===== config.mk =====
export PLATFORM = ihp-sg13g2
export DESIGN_NAME = adc_sar_converter
export DESIGN_NICKNAME = d
export VERILOG_FILES = /design/src/rtl/adc_sar_converter.sv
export SDC_FILE = /design/constraint.sdc
export NUM_CORES = 1
export LEC_CHECK = 0
export BUFFER_PORTS_ARGS = -buffer_cell sg13g2_buf_2
export CORE_MARGIN = 20
export CORE_UTILIZATION = 60
export DETAILED_ROUTE_END_ITERATION = 12
export GPL_ROUTABILITY_DRIVEN = 1
export PLACE_DENSITY = 0.81
export REMOVE_ABC_BUFFERS = 1
export SLEW_MARGIN = 15
export SYNTH_ARGS = -nofsm -noshare
export SYNTH_HDL_FRONTEND = slang
export SYNTH_SLANG_ARGS = --single-unit

===== constraint.sdc =====
create_clock -name clock -period 1.8 [get_ports clock]
set_input_delay 0.54 -clock clock [delete_from_list [all_inputs] [get_ports clock]]
set_output_delay 0.54 -clock clock [all_outputs]
set_load 0.02 [all_outputs]

===== src/rtl/adc_sar_converter.sv =====
// Successive-approximation ADC sequencer for the soc/eoc handshake.
// The block drives a trial code to an external DAC and resolves one bit per
// SETTLE cycles from the comparator. It resolves the MSB first.
module adc_sar_converter #(
    parameter int unsigned N      = 8,
    parameter int unsigned SETTLE = 2
) (
    input  logic         clock,
    input  logic         reset,
    input  logic         soc,
    output logic         eoc,
    output logic [N-1:0] x,
    output logic [N-1:0] dac,
    input  logic         cmp
);

    localparam int unsigned CW = (SETTLE > 1) ? $clog2(SETTLE + 1) : 1;
    localparam int unsigned KW = (N > 1) ? $clog2(N) : 1;
    localparam logic [N-1:0] Lsb = N'(1);
    localparam logic [N-1:0] Msb = Lsb << (N - 1);

    typedef enum logic [1:0] {StIdle, StAck, StConv} state_e;

    state_e         state_q, state_d;
    logic           eoc_q, eoc_d;
    logic [N-1:0]   x_q, x_d;
    logic [N-1:0]   dac_q, dac_d;
    logic [KW-1:0]  k_q, k_d;
    logic [CW-1:0]  cnt_q, cnt_d;
    logic [N-1:0]   resolved;

    // State and datapath registers with asynchronous reset.
    always_ff @(posedge clock or posedge reset) begin
        if (reset) begin
            state_q <= StIdle;
            eoc_q   <= 1'b1;
            x_q     <= '0;
            dac_q   <= '0;
            k_q     <= KW'(N - 1);
            cnt_q   <= '0;
        end else begin
            state_q <= state_d;
            eoc_q   <= eoc_d;
            x_q     <= x_d;
            dac_q   <= dac_d;
            k_q     <= k_d;
            cnt_q   <= cnt_d;
        end
    end

    // Resolve the bit under test. The trial bit is already set, so a low cmp clears it.
    always_comb begin
        resolved      = dac_q;
        resolved[k_q] = dac_q[k_q] & cmp;
    end

    // Handshake and conversion sequencing.
    always_comb begin
        state_d = state_q;
        eoc_d   = eoc_q;
        x_d     = x_q;
        dac_d   = dac_q;
        k_d     = k_q;
        cnt_d   = cnt_q;
        unique case (state_q)
            StIdle: begin
                if (soc) begin
                    eoc_d   = 1'b0;
                    state_d = StAck;
                end
            end
            StAck: begin
                // The conversion starts only after the consumer releases soc.
                if (!soc) begin
                    dac_d   = Msb;
                    cnt_d   = CW'(SETTLE);
                    k_d     = KW'(N - 1);
                    state_d = StConv;
                end
            end
            StConv: begin
                if (cnt_q > CW'(1)) begin
                    cnt_d = cnt_q - CW'(1);
                end else if (k_q != '0) begin
                    dac_d = resolved | (Lsb << (k_q - KW'(1)));
                    k_d   = k_q - KW'(1);
                    cnt_d = CW'(SETTLE);
                end else begin
                    x_d     = resolved;
                    dac_d   = resolved;
                    eoc_d   = 1'b1;
                    state_d = StIdle;
                end
            end
            default: state_d = StIdle;
        endcase
    end

    assign eoc = eoc_q;
    assign x   = x_q;
    assign dac = dac_q;

endmodule


==> flow_metrics.tcl <==
set metrics [dict create \
    outcome "complete, no violations" \
    fmax_ghz 0.818 \
    setup_viol 0 \
    pin_count 21 \
    grt_use_total_pct 5.98 \
    power_leakage_nw 71.2 \
    synth.most_common_cell "dfrbpq_1" \
    crit_arrival_ns 1.31 \
    synth.avg_cell_area_sq_um 17.4 \
    cp_max_fo 7 \
    layout-drive-gt1-share_pct 18.8 \
    rsz0062_at_grt "no" \
    drt-total-wl_um 4240 \
    io_buffer_count 20 \
    via_count 1073 \
    setup_slack_ns 0.577 \
    grt_pass1_vias 1095 \
    initial_core_util_pct 66.8 \
    wl_metal4_um 163 \
    drv_cap 0 \
    ant_nets 0 \
    cts_sinks 24 \
    path_clk_slew_ns 0.07 \
    gr-max-usage-layer "Metal2" \
    placementRows 15 \
    synthToLayoutAreaGrowth_pct 9.51 \
    max_stage_delay_ns 0.25 \
    numCtsBuffers 5 \
    ir_drop_v 0.00665 \
    hold_violations 0 \
    dr.pass1.iters 4 \
    cp-startpoint "state_q[0]" \
    synth-compound-area-share_pct 12.8 \
    tap_cells 0 \
    finalMaxSlewViolations 0 \
    fp.dieH_um 103 \
    fin_nets 171 \
    powerDensity_nw_per_um2 643 \
    antenna_found_initial 0 \
    cpMaxStageDelayCell "dfrbpq_1" \
    skew_ns 0.0103 \
    die_w_um 103 \
    netlist_top_cells_area "dfrbpq_1, mux2_1, nand3_1" \
    synth_comb_area_leader "simple AND/OR/NAND/NOR gates" \
    cts_hold_buf 0 \
    worstPathCellList "nor2b_2, nand2_2, nor2_2, buf_1, mux2_1" \
    post-cts-setup-buffers 0 \
    grt.metal3_usage_pct 9.51 \
    place.gp.congestion 0.486 \
    synth-simple-area-share_pct 19.5 \
    htreeDepth 2 \
    wl_per_cell_um 25.7 \
    hp-class "reg -> reg" \
    max_slew_margin_pct 88.6 \
    grt_use_metal4_pct 0.320 \
    wl_metal3_um 1850 \
    synthXorXnorAreaFrac_pct 0 \
    grt.metal2_usage_pct 14.8 \
    grt_pass1_wl_um 6830 \
    synth-seq-cells 24 \
    synthTopCellsByCount "dfrbpq_1, mux2_1, inv_1" \
    place_ws_ns 0.541 \
    drv_fanout 0 \
    clockBufferDepth 2 \
    cts_root_buffer "buf_2" \
    synthCells 135 \
    synth_area_leader_cell "dfrbpq_1" \
    synth.distinct_cells 28 \
    crit_type "reg -> reg" \
    vias_per_cell 6.50 \
    hold_path.startpoint "x[3]" \
    ys_seq_area_share_pct 50.1 \
    end_kind "flip-flop" \
    design.core.area_sq_um 3510 \
    muxShareOfSynthArea_pct 11.8 \
    worst_pin_slew_ns 0.286 \
    reg2reg_from "state_q[0]" \
    post-dp-hpwl_um 3320 \
    drcViolationCount 0 \
    synthesis.area_sq_um 2350 \
    synth_top_area_share_pct 50.1 \
    start_kind "flip-flop" \
    grt.overflow.total 0 \
    die_area_sq_um 10500 \
    total_power_mw 1.65 \
    cp.required_ns 1.88 \
    tns_ns 0 \
    cts_resized 0 \
    drt_iter0_drc 88 \
    synth_ff_type "dfrbpq_1" \
    wl_metal2_um 2230 \
    grt_start_max_net_pins 9 \
    period_share_pct 67.9 \
    ys_warn_count 1 \
    period_minus_slack_ns 1.22 \
    n_antenna_cell 0 \
    cts_tree "built" \
    worstSkewPairLatency_ns 0.20 \
]
[flip-flops by register name, indices dropped and copies added (netlist names)]
register	cells
dac	8
x	8
k_q	3
cnt_q	2
state_q	2
eoc	1
[power breakdown]
part | internal, mW | switching (mW)
sequential | 0.883 | 0.0813
combinational | 0.217 | 0.313
clock | 0.0556 | 0.103
total | 1.16 | 0.496
[cell usage in the layout, fill, tap and decap left out]
cell / netlist / layout
nand3_1: 10 / 10
inv_2: 1 / 1
nand4_1: 2 / 2
a22oi_1: 3 / 3
or2_2: 1 / 1
buf_1: 1 / 9
nor3_1: 3 / 3
a221oi_1: 2 / 2
or3_1: 1 / 1
nor2_2: 1 / 1
dfrbpq_1: 24 / 24
a21o_1: 6 / 6
mux2_1: 12 / 12
nand2_2: 1 / 1
mux2_2: 1 / 1
and2_1: 4 / 4
mux4_1: 1 / 1
nor2_1: 8 / 8
inv_1: 11 / 11
buf_2: 0 / 25
nand2b_1: 6 / 6
nand2_1: 9 / 9
o21ai_1: 10 / 10
nor2b_2: 1 / 1
a21oi_1: 8 / 8
or2_1: 1 / 1
nor2b_1: 4 / 4
[through the flow]
step           instance area (sq um)  util, %  cells  hold WS, ns
2_1_floorplan                   2280        -    131        0.272
3_3_place_gp                    2520     71.9    160        0.293
3_5_place_dp                    2520     71.9    160        0.302
4_1_cts                         2570     73.2    165        0.329
5_1_grt                         2570     73.2    165        0.343
6_report                        2570     73.2    165        0.325
[cell families (layout without fill, tap and decap cells)]
| kind of cell | after synthesis | in the layout |
|---|---|---|
| AOI/OAI and AO/OA | 29 | 29 |
| buffers and inverters | 16 | 46 |
| DFF | 24 | 24 |
| muxes | 14 | 14 |
| and+or+nand+nor | 52 | 52 |
[worst max-delay path: cells and delay by family (launching register included)]
kind,cells,cell delay [ns]
buf+inv,1,0.17
flops,1,0.25
mux,1,0.19
simple gates,3,0.50
[worst paths after layout]
path	end	slack [ns]	cells past startpoint
setup / recovery	x[0]	0.58	5
hold / removal	x[3]	0.33	1
setup reg to reg	x[0]	0.58	5
hold reg to reg	x[3]	0.33	1
max in group asynchronous	dac[1]	0.88	3
min in group asynchronous	dac[2]	0.63	2
[final cells by class]
cell class              instances  area [sq um]
clock buffers                   5          45.4
fillers                       170           942
inverters                      12          67.1
multi-input cells              95          1030
flip-flops and latches         24          1180
repair buffers                 29           247
[routing by layer]
layer | up-vias | part of all wire, %
Metal1 | 551 | -
Metal2 | 487 | 53
Metal5 | - | 0
Metal4 | 0 | 3.8
Metal3 | 35 | 44
Power figures use the tool's default switching activity.
